File: src/rtl/iic_slave_regbank_ctrl.sv
// iic_slave_regbank_ctrl
//   System-clocked I2C slave that owns NREGS 8-bit configuration registers.
//   The first data byte after a write address sets the register pointer. Each
//   further written byte lands in reg[ptr] and advances the pointer. Reads
//   stream reg[ptr], reg[ptr+1], ... while the master ACKs. The pointer wraps
//   from NREGS-1 to 0. A local host port can also write the bank. When both
//   sides write the same index in one cycle, the I2C write wins.
//
//   Optional build macro: IIC_SPIKE_FILTER_EN adds a 3-sample majority filter
//   on synchronized SCL/SDA. It suppresses 1-clk spikes and adds 2 clk of
//   latency.
//
// Ports
//   clk, rst         system clock (>= 16x SCL), synchronous active-high reset
//   iic_scl          raw SCL from pad
//   iic_sda_i        raw SDA from pad
//   iic_sda_oe       1 = pull SDA low, 0 = release (open drain)
//   slave_addr       7-bit device address
//   host_we          host write strobe
//   host_idx         host write index
//   host_wdata       host write data
//   reg_out          register bank, reg[i] on bits [8i+7:8i]
//   wr_strobe        1-cycle pulse on an I2C register write
//   wr_idx           index of that write
//   host_collision   1-cycle pulse when a host write is dropped
//   busy             slave addressed (ACKed address until STOP/START/NACK)
module iic_slave_regbank_ctrl #(
  parameter int NREGS = 8,
  parameter int PW    = $clog2(NREGS)
) (
  input  logic               clk,
  input  logic               rst,
  input  logic               iic_scl,
  input  logic               iic_sda_i,
  output logic               iic_sda_oe,
  input  logic [6:0]         slave_addr,
  input  logic               host_we,
  input  logic [PW-1:0]      host_idx,
  input  logic [7:0]         host_wdata,
  output logic [NREGS*8-1:0] reg_out,
  output logic               wr_strobe,
  output logic [PW-1:0]      wr_idx,
  output logic               host_collision,
  output logic               busy
);

  typedef enum logic [3:0] {
    IDLE, DEV_ADDR, ADDR_ACK, PTR, PTR_ACK,
    WR_DATA, WR_ACK, RD_DATA, RD_ACK, IGNORE
  } state_e;

  // ---------------------------------------------------------------------------
  // Input conditioning
  // ---------------------------------------------------------------------------
  logic [1:0] scl_sync_q, sda_sync_q;
  logic       scl_c, sda_c;
  logic       scl_prev_q, sda_prev_q;

  always_ff @(posedge clk) begin
    if (rst) begin
      scl_sync_q <= '1;
      sda_sync_q <= '1;
    end else begin
      scl_sync_q <= {scl_sync_q[0], iic_scl};
      sda_sync_q <= {sda_sync_q[0], iic_sda_i};
    end
  end

`ifdef IIC_SPIKE_FILTER_EN
  logic [2:0] scl_win_q, sda_win_q;

  always_ff @(posedge clk) begin
    if (rst) begin
      scl_win_q <= '1;
      sda_win_q <= '1;
    end else begin
      scl_win_q <= {scl_win_q[1:0], scl_sync_q[1]};
      sda_win_q <= {sda_win_q[1:0], sda_sync_q[1]};
    end
  end

  always_comb begin
    scl_c = (scl_win_q[0] & scl_win_q[1]) | (scl_win_q[0] & scl_win_q[2]) |
            (scl_win_q[1] & scl_win_q[2]);
    sda_c = (sda_win_q[0] & sda_win_q[1]) | (sda_win_q[0] & sda_win_q[2]) |
            (sda_win_q[1] & sda_win_q[2]);
  end
`else
  assign scl_c = scl_sync_q[1];
  assign sda_c = sda_sync_q[1];
`endif

  always_ff @(posedge clk) begin
    if (rst) begin
      scl_prev_q <= 1'b1;
      sda_prev_q <= 1'b1;
    end else begin
      scl_prev_q <= scl_c;
      sda_prev_q <= sda_c;
    end
  end

  logic scl_rise, scl_fall, start_det, stop_det;

  assign scl_rise  =  scl_c & ~scl_prev_q;
  assign scl_fall  = ~scl_c &  scl_prev_q;
  assign start_det =  scl_c &  scl_prev_q &  sda_prev_q & ~sda_c;
  assign stop_det  =  scl_c &  scl_prev_q & ~sda_prev_q &  sda_c;

  // ---------------------------------------------------------------------------
  // Protocol FSM
  // ---------------------------------------------------------------------------
  state_e        state_q, state_d;
  logic [3:0]    bit_cnt_q, bit_cnt_d;
  logic [7:0]    shift_q, shift_d;
  logic [PW-1:0] ptr_q, ptr_d;
  logic          sda_oe_q, sda_oe_d;
  logic          busy_q, busy_d;
  logic          wr_go_q, wr_go_d;     // byte complete, commit next clk
  logic          ptr_inc_q, ptr_inc_d; // advance ptr one clk after commit
  logic          i2c_we;
  logic [7:0]    regs_q [NREGS];
  logic [7:0]    rd_byte;

  always_ff @(posedge clk) begin
    if (rst) begin
      state_q   <= IDLE;
      bit_cnt_q <= '0;
      shift_q   <= '0;
      ptr_q     <= '0;
      sda_oe_q  <= 1'b0;
      busy_q    <= 1'b0;
      wr_go_q   <= 1'b0;
      ptr_inc_q <= 1'b0;
    end else begin
      state_q   <= state_d;
      bit_cnt_q <= bit_cnt_d;
      shift_q   <= shift_d;
      ptr_q     <= ptr_d;
      sda_oe_q  <= sda_oe_d;
      busy_q    <= busy_d;
      wr_go_q   <= wr_go_d;
      ptr_inc_q <= ptr_inc_d;
    end
  end

  always_comb begin
    state_d   = state_q;
    bit_cnt_d = bit_cnt_q;
    shift_d   = shift_q;
    ptr_d     = ptr_q;
    sda_oe_d  = sda_oe_q;
    busy_d    = busy_q;
    wr_go_d   = 1'b0;
    ptr_inc_d = 1'b0;
    i2c_we    = 1'b0;
    rd_byte   = regs_q[ptr_q];

    if (stop_det) begin
      state_d   = IDLE;
      bit_cnt_d = '0;
      sda_oe_d  = 1'b0;
      busy_d    = 1'b0;
    end else if (start_det) begin
      state_d   = DEV_ADDR;
      bit_cnt_d = '0;
      sda_oe_d  = 1'b0;
      busy_d    = 1'b0;
    end else begin
      // Write commit and pointer advance run on the system clock.
      // SCL is far slower, so both finish before the ACK fall.
      if (wr_go_q) begin
        i2c_we    = 1'b1;
        ptr_inc_d = 1'b1;
      end
      if (ptr_inc_q) ptr_d = ptr_q + 1'b1;

      case (state_q)
        IDLE: sda_oe_d = 1'b0;

        DEV_ADDR: begin
          if (scl_rise && bit_cnt_q < 4'd8) begin
            shift_d   = {shift_q[6:0], sda_c};
            bit_cnt_d = bit_cnt_q + 4'd1;
          end else if (scl_fall && bit_cnt_q == 4'd8) begin
            if (shift_q[7:1] == slave_addr) begin
              state_d  = ADDR_ACK;
              sda_oe_d = 1'b1;
              busy_d   = 1'b1;
            end else begin
              state_d = IGNORE;
            end
          end
        end

        ADDR_ACK: begin
          if (scl_fall) begin
            bit_cnt_d = '0;
            if (shift_q[0]) begin
              shift_d  = rd_byte;
              sda_oe_d = ~rd_byte[7];
              state_d  = RD_DATA;
            end else begin
              sda_oe_d = 1'b0;
              state_d  = PTR;
            end
          end
        end

        PTR: begin
          if (scl_rise && bit_cnt_q < 4'd8) begin
            shift_d   = {shift_q[6:0], sda_c};
            bit_cnt_d = bit_cnt_q + 4'd1;
          end else if (scl_fall && bit_cnt_q == 4'd8) begin
            ptr_d    = shift_q[PW-1:0];
            sda_oe_d = 1'b1;
            state_d  = PTR_ACK;
          end
        end

        PTR_ACK, WR_ACK: begin
          if (scl_fall) begin
            sda_oe_d  = 1'b0;
            bit_cnt_d = '0;
            state_d   = WR_DATA;
          end
        end

        WR_DATA: begin
          if (scl_rise && bit_cnt_q < 4'd8) begin
            shift_d   = {shift_q[6:0], sda_c};
            bit_cnt_d = bit_cnt_q + 4'd1;
            if (bit_cnt_q == 4'd7) wr_go_d = 1'b1;
          end else if (scl_fall && bit_cnt_q == 4'd8 && !wr_go_q && !ptr_inc_q) begin
            sda_oe_d = 1'b1;
            state_d  = WR_ACK;
          end
        end

        RD_DATA: begin
          if (scl_rise && bit_cnt_q < 4'd8) begin
            bit_cnt_d = bit_cnt_q + 4'd1;
          end else if (scl_fall && bit_cnt_q == 4'd8) begin
            sda_oe_d = 1'b0;
            state_d  = RD_ACK;
          end else if (scl_fall && bit_cnt_q != 4'd0) begin
            shift_d  = {shift_q[6:0], 1'b0};
            sda_oe_d = ~shift_q[6];
          end
        end

        RD_ACK: begin
          // ptr advances on the ACK rise. The fall then loads the new byte.
          if (scl_rise) begin
            if (sda_c) begin
              state_d  = IGNORE;
              busy_d   = 1'b0;
              sda_oe_d = 1'b0;
            end else begin
              ptr_d = ptr_q + 1'b1;
            end
          end else if (scl_fall) begin
            shift_d   = rd_byte;
            sda_oe_d  = ~rd_byte[7];
            bit_cnt_d = '0;
            state_d   = RD_DATA;
          end
        end

        IGNORE: sda_oe_d = 1'b0;

        default: begin
          state_d  = IDLE;
          sda_oe_d = 1'b0;
          busy_d   = 1'b0;
        end
      endcase
    end
  end

  // ---------------------------------------------------------------------------
  // Register bank and host arbitration
  // ---------------------------------------------------------------------------
  logic          wr_strobe_q;
  logic [PW-1:0] wr_idx_q;
  logic          host_coll_q;

  always_ff @(posedge clk) begin
    if (rst) begin
      regs_q      <= '{default: '0};
      wr_strobe_q <= 1'b0;
      wr_idx_q    <= '0;
      host_coll_q <= 1'b0;
    end else begin
      wr_strobe_q <= i2c_we;
      host_coll_q <= 1'b0;
      if (i2c_we) wr_idx_q <= ptr_q;
      if (host_we) begin
        if (i2c_we && host_idx == ptr_q) host_coll_q <= 1'b1;
        else                             regs_q[host_idx] <= host_wdata;
      end
      if (i2c_we) regs_q[ptr_q] <= shift_q;
    end
  end

  always_comb begin
    reg_out = '0;
    for (int unsigned i = 0; i < NREGS; i++) reg_out[8*i +: 8] = regs_q[i];
  end

  // Release SDA combinationally on reset so the bus is freed immediately
  assign iic_sda_oe     = sda_oe_q & ~rst;
  assign wr_strobe      = wr_strobe_q;
  assign wr_idx         = wr_idx_q;
  assign host_collision = host_coll_q;
  assign busy           = busy_q;

endmodule

File: config.mk
export PLATFORM = ihp-sg13g2
export DESIGN_NAME = iic_slave_regbank_ctrl
export DESIGN_NICKNAME = d
export VERILOG_FILES = /design/src/rtl/iic_slave_regbank_ctrl.sv
export SDC_FILE = /design/constraint.sdc
export NUM_CORES = 1
export LEC_CHECK = 0
export ABC_AREA = 1
export ABC_CLOCK_PERIOD_IN_PS = 1800
export BUFFER_PORTS_ARGS = -buffer_cell sg13g2_buf_2
export CORE_MARGIN = 25
export CORE_UTILIZATION = 59
export CTS_BUF_LIST = sg13g2_buf_16
export CTS_CLUSTER_SIZE = 5
export DETAILED_ROUTE_END_ITERATION = 6
export PLACE_DENSITY_LB_ADDON = 0.25
export SETUP_SLACK_MARGIN = 0.3
export SLEW_MARGIN = 40
export SYNTH_ARGS = -nofsm -noshare
export SYNTH_HDL_FRONTEND = slang
export SYNTH_SLANG_ARGS = --single-unit
File: constraint.sdc
create_clock -name clk -period 1.8 [get_ports clk]
set_clock_uncertainty 0.05 [all_clocks]
set_input_delay 0.54 -clock clk [delete_from_list [all_inputs] [get_ports clk]]
set_output_delay 0.54 -clock clk [all_outputs]
set_load 0.01 [all_outputs]
==> flow_summary.json, run 1 <==
{
  "post-route-cell-area_um2": 14500,
  "min_period_ns": 1.46,
  "intPower_uw": 4730,
  "setup_viol": 0,
  "grt_max_degree": 17,
  "taps": 0,
  "yosysMostFrequentCell": "nor2_1",
  "fp.dieH_um": 194,
  "dpl_cell_area_um2": 13300,
  "overflow": 0,
  "drv_fanout": 1,
  "crit_type": "input port to register",
  "viasPerCell": 5.86,
  "fmax_mhz": 685,
  "cts_hold_repair.buffers": 0,
  "cts.htree.levels": 4,
  "finalWorstSetupSlack_ns": 0.340,
  "synth.top_cell.area_share": 0.391,
  "grt_pass1_vias": 6499,
  "synth_common_cells": "nor2_1, dfrbpq_1, nand2_1, nand3_1, a21oi_1",
  "cts_buffer_depth": 2,
  "cp-end-kind": "register",
  "clk_pin_slew_ns": 0.03,
  "p_leak_uw": 0.424,
  "rsz0062_at_grt": "false",
  "tightestPinTransition_ns": 0.300,
  "power_density_nw_per_um2": 420,
  "finalCritPeriodShare": 0.811,
  "peakVddDrop_uv": 6980,
  "ys_seq_elements": 97,
  "vias": 6933,
  "stdcell_count": 1184,
  "seq_power_share": 0.511,
  "slew_headroom": 0.880,
  "power.share.clock": 0.342,
  "setup_tns_ns": 0,
  "ctsRootBufferMaster": "buf_16",
  "fp.dieArea_um2": 37500,
  "p_switching_uw": 1360,
  "ios": 94,
  "grt_pass1_wl_um": 44800,
  "post-place-cells": 1116,
  "nets": 1194,
  "clock_sinks": 97,
  "wirelength_um": 30000,
  "numCtsBuffers": 17,
  "synth_top_area_cell": "dfrbpq_1",
  "finalHoldViolCount": 0,
  "clk_latency_ns": 0.22,
  "core_um2": 20000,
  "ys_warn_count": 1,
  "post-dp-hpwl_um": 22800,
  "switching_share": 0.223,
  "comb_power_share": 0.147,
  "netlist_area_um2": 12200,
  "crit_path_start_kind": "input port",
  "dieWidth_um": 194,
  "tritoncts": "built",
  "final_util": 0.726,
  "drive_gt1_frac": 0.196,
  "n_fill_cell": 976,
  "firstDrtPassIters": 5,
  "antenna_left": 0,
  "outcome": "complete, but fails checks",
  "final_max_slew_viol_count": 0,
  "maxCapViolCount": 0,
  "initial_core_util": 0.608,
  "yosysSeqAreaShare": 0.391,
  "critical_path_required_ns": 1.84,
  "path_max_fanout": 8,
  "io_buffers": 93,
  "antenna_found_initial": 0,
  "grt.total_usage": 0.107,
  "syn_inst": 898,
  "drc": 0,
  "critPathArrivalTime_ns": 1.50,
  "ys_types": 32,
  "avgSynthCellArea_um2": 13.5,
  "min_path_type": "register to register",
  "areaGrowthSynthToFinish_pct": 19.5,
  "wire_per_inst_um": 25.3,
  "rows": 37,
  "drt-initial-drc-count": 543,
  "place_ws_ns": 0.0134,
  "gp_congestion": 0.505,
  "synth_flop_cell": "dfrbpq_1",
  "diodes": 0,
  "synthTopCellsByArea": "dfrbpq_1, nor2_1, nand3_1, a21oi_1, nand2_1",
  "violations": "max-fanout violations"
}
flip-flops by register name (all words and copies together) (netlist names):
signal          flops
scl_sync_q          2
bit_cnt_q           4
busy                1
shift_q             8
wr_go_q             1
host_collision      1
wr_strobe           1
wr_idx              3
scl_prev_q          1
ptr_q               3
sda_prev_q          1
state_q             4
reg_out            64
sda_oe_q            1
sda_sync_q          2
worst max-delay path, cell delays in order:
cell and delay (ns):
buf_2 0.07, xnor2_1 0.09, nand2_1 0.08, nor2_2 0.08
nand2_2 0.12, nand4_1 0.07, buf_2 0.10, buf_1 0.08
buf_1 0.09, nand3_1 0.09, a21oi_1 0.09
final timing paths:
kind	from	end	slack (ns)	cells after the start
max reg2reg	sda_sync_q[1]	reg_out[34]	0.37	13
max	host_idx[2]	reg_out[27]	0.34	11
min	scl_sync_q[0]	scl_sync_q[1]	0.21	1
min reg2reg	scl_sync_q[0]	scl_sync_q[1]	0.21	1
cell type report:
class | instances | area [µm²] | share of cell area
inverter | 70 | 426 | 0.0293
clock buffer | 17 | 771 | 0.0531
sequential | 97 | 4760 | 0.327
timing repair buffer | 207 | 1870 | 0.129
tie | 97 | 704 | 0.0485
clock inverter | 15 | 81.6 | 0.00562
multi-input combinational | 681 | 5920 | 0.407
per-stage QoR:
step,hold WS (ns),total power (µW)
final,0.212,6090
after global routing,0.219,6300
after CTS,0.212,6050
after detailed placement,0.205,3950
after global placement,0.206,3940
after floorplan,0.203,3730
timing repair:
action | 4_1_cts | 5_1_grt
pin swaps | 2 | 13
gates resized for setup | 1 | 23
setup endpoints to repair | 30 | 71
setup buffers | 14 | 22
metal layers:
layer,global-route usage,vias to the layer above,wire (µm)
Metal1,-,3445,-
Metal2,0.269,3151,14700
Metal3,0.165,335,13100
Metal4,0.00312,2,2140
Metal5,0,-,3
placed cells by master (no fill, tap or decap), drive strengths merged, types with 4 or more instances in the layout:
cell	synthesis	routed
nor2	265	265
buf	46	224
nand2	112	112
tiehi	1	97
dfrbpq	97	97
a21oi	92	92
nand3	89	89
inv	70	85
o21ai	34	34
nand2b	18	18
nor2b	16	16
nor3	15	15
a22oi	11	11
nand4	11	11
xnor2	6	6
xor2	4	4
power by group through the flow:
| stage | combinational, µW | sequential [µW] | clock, µW |
|---|---|---|---|
| after floorplan | 619 | 3110 | 0 |
| after global placement | 804 | 3140 | 0 |
| after detailed placement | 817 | 3140 | 0 |
| after CTS | 833 | 3110 | 2100 |
| after global routing | 993 | 3120 | 2180 |
| final | 898 | 3110 | 2080 |
logic make-up after synthesis:
family                 count (synthesis)  synth area share
AND/OR/NAND/NOR                      533             0.364
AO/OA/AOI/OAI                        138             0.110
buffers and inverters                119             0.124
flip-flops                            97             0.391
XOR/XNOR                              10            0.0119
other                                  1          0.000597
No activity file was read; power rests on OpenSTA's default activity.
==> run 2, diff against run 1 <==
Settings changed: ABC_CLOCK_PERIOD_IN_PS 1800 to 1300, CORE_UTILIZATION 59 to 54.
Clock period 1.8 ns to 1.3 ns, I/O delays scaled along.
==> run 2 against run 1 <==
The run ends with max-fanout violations, negative setup slack unresolved. Total power grew 46%. Clock power increased by 39%. Hold slack better by 0.0035 ns. Worst setup slack got worse by 0.43 ns. Count of clock-buffer cells in the layout did not move. First-iteration DRC count rose by 18%. Die area rose by 6.8%. Sequential cell count unchanged. Wire length increased by 15%. Final cell count is 11% higher. Utilization grew 5.6 points.
==> flow_summary.json, run 2 (synthesis gave the netlist of run 1 again) <==
{
  "clk_pin_slew_ns": 0.03,
  "areaGrowthSynthToFinish_pct": 41.6,
  "crit_type": "register to register",
  "grt_pass1_vias": 7031,
  "grt.total_usage": 0.111,
  "cp-end-kind": "register",
  "cts.htree.levels": 4,
  "fmax_mhz": 718,
  "outcome": "complete, but fails checks",
  "gp_congestion": 0.523,
  "finalHoldViolCount": 0,
  "power.share.clock": 0.326,
  "crit_path_start_kind": "register",
  "p_switching_uw": 2070,
  "final_util": 0.782,
  "maxCapViolCount": 0,
  "cp_common_cell": "nand2_2",
  "p_leak_uw": 0.441,
  "finalPower_uw": 8880,
  "slowest_delay_ns": 0.19,
  "tightestPinTransition_ns": 0.382,
  "clock_sinks": 97,
  "drive_gt1_frac": 0.416,
  "largest_reg_flops": 64,
  "min_path_type": "register to register",
  "ios": 94,
  "final_common_cell": "nor2_2",
  "cp_top_family": "simple AND/OR/NAND/NOR gates",
  "violations": "max-fanout violations, negative setup slack",
  "dieWidth_um": 200,
  "crit_buf_inv": 6,
  "n_fill_cell": 939,
  "final_cell_mix": "nor2_2, buf_1, buf_2",
  "clk_latency_ns": 0.22,
  "antenna_left": 0,
  "drc": 0,
  "metal2_length_um": 17600,
  "vias": 7521,
  "slew_headroom": 0.848,
  "dr_wl_metal4_um": 2910,
  "cpMaxStageDelayCell": "dfrbpq_2",
  "ctsRootBufferMaster": "buf_16",
  "multi_input_area_um2": 6550,
  "drv_fanout": 1,
  "place_ws_ns": -0.290,
  "rsz0062_at_grt": "true",
  "finalCritPeriodShare": 1.07,
  "overflow": 0,
  "numCtsBuffers": 17,
  "finalWorstSetupSlack_ns": -0.0929,
  "min_period_ns": 1.39,
  "drt-initial-drc-count": 642,
  "path_max_fanout": 3,
  "seq_power_share": 0.487,
  "fp.dieH_um": 200,
  "seqCellArea_um2": 4880,
  "core_um2": 22000,
  "wire_per_inst_um": 26.4,
  "peakVddDrop_uv": 15100,
  "rows": 39,
  "viasPerCell": 5.73,
  "critical_path_required_ns": 1.35,
  "switching_share": 0.233,
  "critPathArrivalTime_ns": 1.44,
  "firstDrtPassIters": 7,
  "final_max_slew_viol_count": 0,
  "nets": 1322,
  "wirelength_um": 34600,
  "grt_max_degree": 17,
  "initial_core_util": 0.552,
  "comb_power_share": 0.188,
  "taps": 0,
  "fp.dieArea_um2": 40000,
  "grt_pass1_wl_um": 49700,
  "setup_viol": 65,
  "antenna_found_initial": 0,
  "io_buffers": 93,
  "power_density_nw_per_um2": 516,
  "tritoncts": "built",
  "cts_buffer_depth": 2,
  "post-dp-hpwl_um": 24500,
  "diodes": 0,
  "crit_chain": "buf_1 > buf_8 > inv_4 > nand2_2 > buf_1 > buf_1 > buf_2 > nand3_1 > nand2_2 > nor2b_1 > nand2_1 > nand2_2 > nand2_2 > nand2_1 > nor2b_1",
  "reg2reg_slack_ns": -0.09,
  "setup_tns_ns": -2.18,
  "intPower_uw": 6810,
  "wl_metal3_um": 14000
}
[run 2: final cells by class]
class,instances,area share
Clock buffer,17,0.0448
Timing Repair Buffer,335,0.220
Multi-Input combinational cell,681,0.380
Sequential cell,97,0.284
Clock inverter,15,0.00474
Tie cell,97,0.0409
Inverter,70,0.0256
[run 2: what timing repair did]
item	CTS	global route
gates resized for setup	135	173
pin swaps	60	71
hold endpoints to repair	0	0
hold buffers	0	0
setup endpoints to repair	105	144
setup buffers	38	26
[run 2: metal layers]
layer	global-route usage	share of wire	vias up
Metal1	-	-	3705
Metal3	0.164	0.40	423
Metal4	0.00918	0.084	4
Metal2	0.284	0.51	3389
Metal5	0	0.0011	-
[run 2: final timing paths]
check                start             to  cells past startpoint
max reg2reg  scl_sync_q[1]     state_q[0]                     15
max          scl_sync_q[1]     state_q[0]                     15
min          scl_sync_q[0]  scl_sync_q[1]                      1
min reg2reg  scl_sync_q[0]  scl_sync_q[1]                      1
[run 2: power by group through the flow]
stage | clock [µW] | sequential [µW] | combinational (µW)
floorplan | 0 | 4310 | 901
global placement | 0 | 4330 | 1300
detailed placement | 0 | 4330 | 1320
CTS | 2920 | 4300 | 1450
global route | 3030 | 4330 | 1800
finish | 2890 | 4320 | 1670
[run 2: metrics by stage]
| stage | area [µm²] | cells | hold slack (ns) |
|---|---|---|---|
| after detailed placement | 14400 | 1216 | 0.210 |
| after global placement | 14400 | 1216 | 0.207 |
| after CTS | 16300 | 1286 | 0.216 |
| after global routing | 17200 | 1312 | 0.224 |
| after floorplan | 13100 | 994 | 0.203 |
| final | 17200 | 1312 | 0.215 |
==> run 3, diff against run 2 <==
Settings changed: CELL_PAD_IN_SITES_DETAIL_PLACEMENT set to 1, CELL_PAD_IN_SITES_GLOBAL_PLACEMENT set to 1, CORE_UTILIZATION 54 to 41, CTS_CLUSTER_DIAMETER set to 40, PLACE_DENSITY set to 0.85, PLACE_DENSITY_LB_ADDON 0.25 to not set.
==> run 3 against run 2 <==
The run still ends with max-fanout violations, negative setup slack unresolved. Final cell count increased by 3.7%. Worst setup slack got worse by 0.20 ns. Largest cell class unchanged. Critical endpoint is now shift_q[7]. Sequential share of layout area decreased by 1.8 points. Clock power increased by 4%. Combinational power increased by 22%. Final area increased by 7.1%.
==> flow_summary.json, run 3 (synthesis gave the netlist of run 1 again) <==
{
  "outcome": "complete, but fails checks",
  "violations": "max-fanout violations, negative setup slack",
  "setup_viol": 84,
  "clk_pin_slew_ns": 0.03,
  "crit_type": "register to register",
  "clock_sinks": 97,
  "fp.dieArea_um2": 49400,
  "fmax_mhz": 627,
  "drive_gt1_frac": 0.471,
  "finalHoldViolCount": 0,
  "final_common_cell": "nor2_2",
  "antenna_found_initial": 0,
  "drv_fanout": 1,
  "tightestPinTransition_ns": 0.371,
  "clk_latency_ns": 0.23,
  "viasPerCell": 6.50,
  "cts.htree.levels": 4,
  "largest_reg_flops": 64,
  "seqCellArea_um2": 4890,
  "crit_path_start_kind": "register",
  "wirelength_um": 52500,
  "grt_max_degree": 17,
  "p_leak_uw": 0.652,
  "multi_input_area_um2": 6800,
  "vias": 8836,
  "rows": 45,
  "switching_share": 0.264,
  "critPathArrivalTime_ns": 1.65,
  "intPower_uw": 6920,
  "p_switching_uw": 2480,
  "tritoncts": "built",
  "path_max_fanout": 8,
  "nets": 1370,
  "hold_ws_ns": 0.215,
  "final_max_slew_viol_count": 0,
  "core_um2": 29100,
  "overflow": 0,
  "wire_per_inst_um": 38.6,
  "finalWorstSetupSlack_ns": -0.295,
  "dr_wl_metal4_um": 6930,
  "cts_buffer_depth": 2,
  "gp_congestion": 0.508,
  "cts_hold_repair.buffers": 0,
  "slew_headroom": 0.852,
  "taps": 0,
  "critical_path_required_ns": 1.35,
  "areaGrowthSynthToFinish_pct": 51.6,
  "io_buffers": 93,
  "antenna_left": 0,
  "initial_core_util": 0.417,
  "cp-end-kind": "register",
  "ios": 94,
  "power.share.clock": 0.321,
  "drc": 0,
  "power_density_nw_per_um2": 511,
  "post-dp-hpwl_um": 28900,
  "numCtsBuffers": 17,
  "final_cell_mix": "nor2_2, buf_1, buf_2",
  "seq_power_share": 0.462,
  "comb_power_share": 0.217,
  "rsz0062_at_grt": "true",
  "wl_metal3_um": 19000,
  "min_period_ns": 1.59,
  "dieWidth_um": 222,
  "diodes": 0,
  "grt_pass1_vias": 8031,
  "min_path_type": "register to register",
  "firstDrtPassIters": 5,
  "fp.dieH_um": 222,
  "ctsRootBufferMaster": "buf_16",
  "metal2_length_um": 26400,
  "grt.total_usage": 0.116,
  "drt-initial-drc-count": 863,
  "maxCapViolCount": 0,
  "finalPower_uw": 9410,
  "grt_pass1_wl_um": 63100,
  "finalCritPeriodShare": 1.23,
  "peakVddDrop_uv": 15500,
  "n_fill_cell": 2049
}
-- run 3: area by class of cell --
cell class,instances,area share
Sequential cell,97,0.265
Timing Repair Buffer,383,0.256
Clock buffer,17,0.0418
Multi-Input combinational cell,681,0.369
Clock inverter,15,0.00443
Tie cell,97,0.0382
Inverter,70,0.0251
-- run 3: path summary, 6_finish.rpt --
kind,start,to,slack [ns],cells past startpoint
hold / removal,sda_sync_q[0],sda_sync_q[1],0.22,1
setup / recovery,ptr_q[0],shift_q[7],-0.29,11
hold reg to reg,sda_sync_q[0],sda_sync_q[1],0.22,1
setup reg to reg,ptr_q[0],shift_q[7],-0.29,11
-- run 3: worst max-delay path, stage by stage (launching register included) --
cell and delay [ns]:
dfrbpq_2 0.25, buf_1 0.10, nor2_2 0.04, buf_8 0.09
nand2_1 0.07, inv_1 0.13, a21oi_1 0.19, nand2_2 0.12
o21ai_1 0.16, o21ai_1 0.09, nor2_1 0.09, nor2_1 0.07
-- run 3: stage by stage --
stage | cell area, µm² | std cells | setup WS (ns) | setup TNS, ns | utilization
finish | 18400 | 1360 | -0.295 | -12.86 | 0.632
global route | 18400 | 1360 | -0.325 | -18.00 | 0.632
CTS | 16800 | 1309 | -0.0955 | -3.10 | 0.577
detailed placement | 14600 | 1225 | -0.243 | -12.02 | 0.500
global placement | 14600 | 1225 | -0.164 | -7.18 | 0.500
floorplan | 13100 | 994 | 0.00776 | 0 | -
-- run 3: timing repair --
item | 4_1_cts | 5_1_grt
setup buffers | 52 | 51
gates resized for setup | 217 | 201
pin swaps | 89 | 91
setup endpoints to repair | 138 | 132
gates cloned | 0 | 0
-- run 3: power by group through the flow --
stage / Combinational, µW / Sequential [µW] / Clock [µW]
4_1_cts: 1560 / 4320 / 2950
6_report: 2040 / 4340 / 3020
3_3_place_gp: 1330 / 4330 / 0
3_5_place_dp: 1380 / 4340 / 0
2_1_floorplan: 901 / 4310 / 0
5_1_grt: 2150 / 4350 / 3150
-- run 3: metal layers --
| metal | share of wire | GRT usage | up-vias |
|---|---|---|---|
| Metal5 | 0.0025 | 0 | - |
| Metal4 | 0.13 | 0.0126 | 22 |
| Metal3 | 0.36 | 0.162 | 726 |
| Metal2 | 0.50 | 0.309 | 4294 |
| Metal1 | - | - | 3794 |
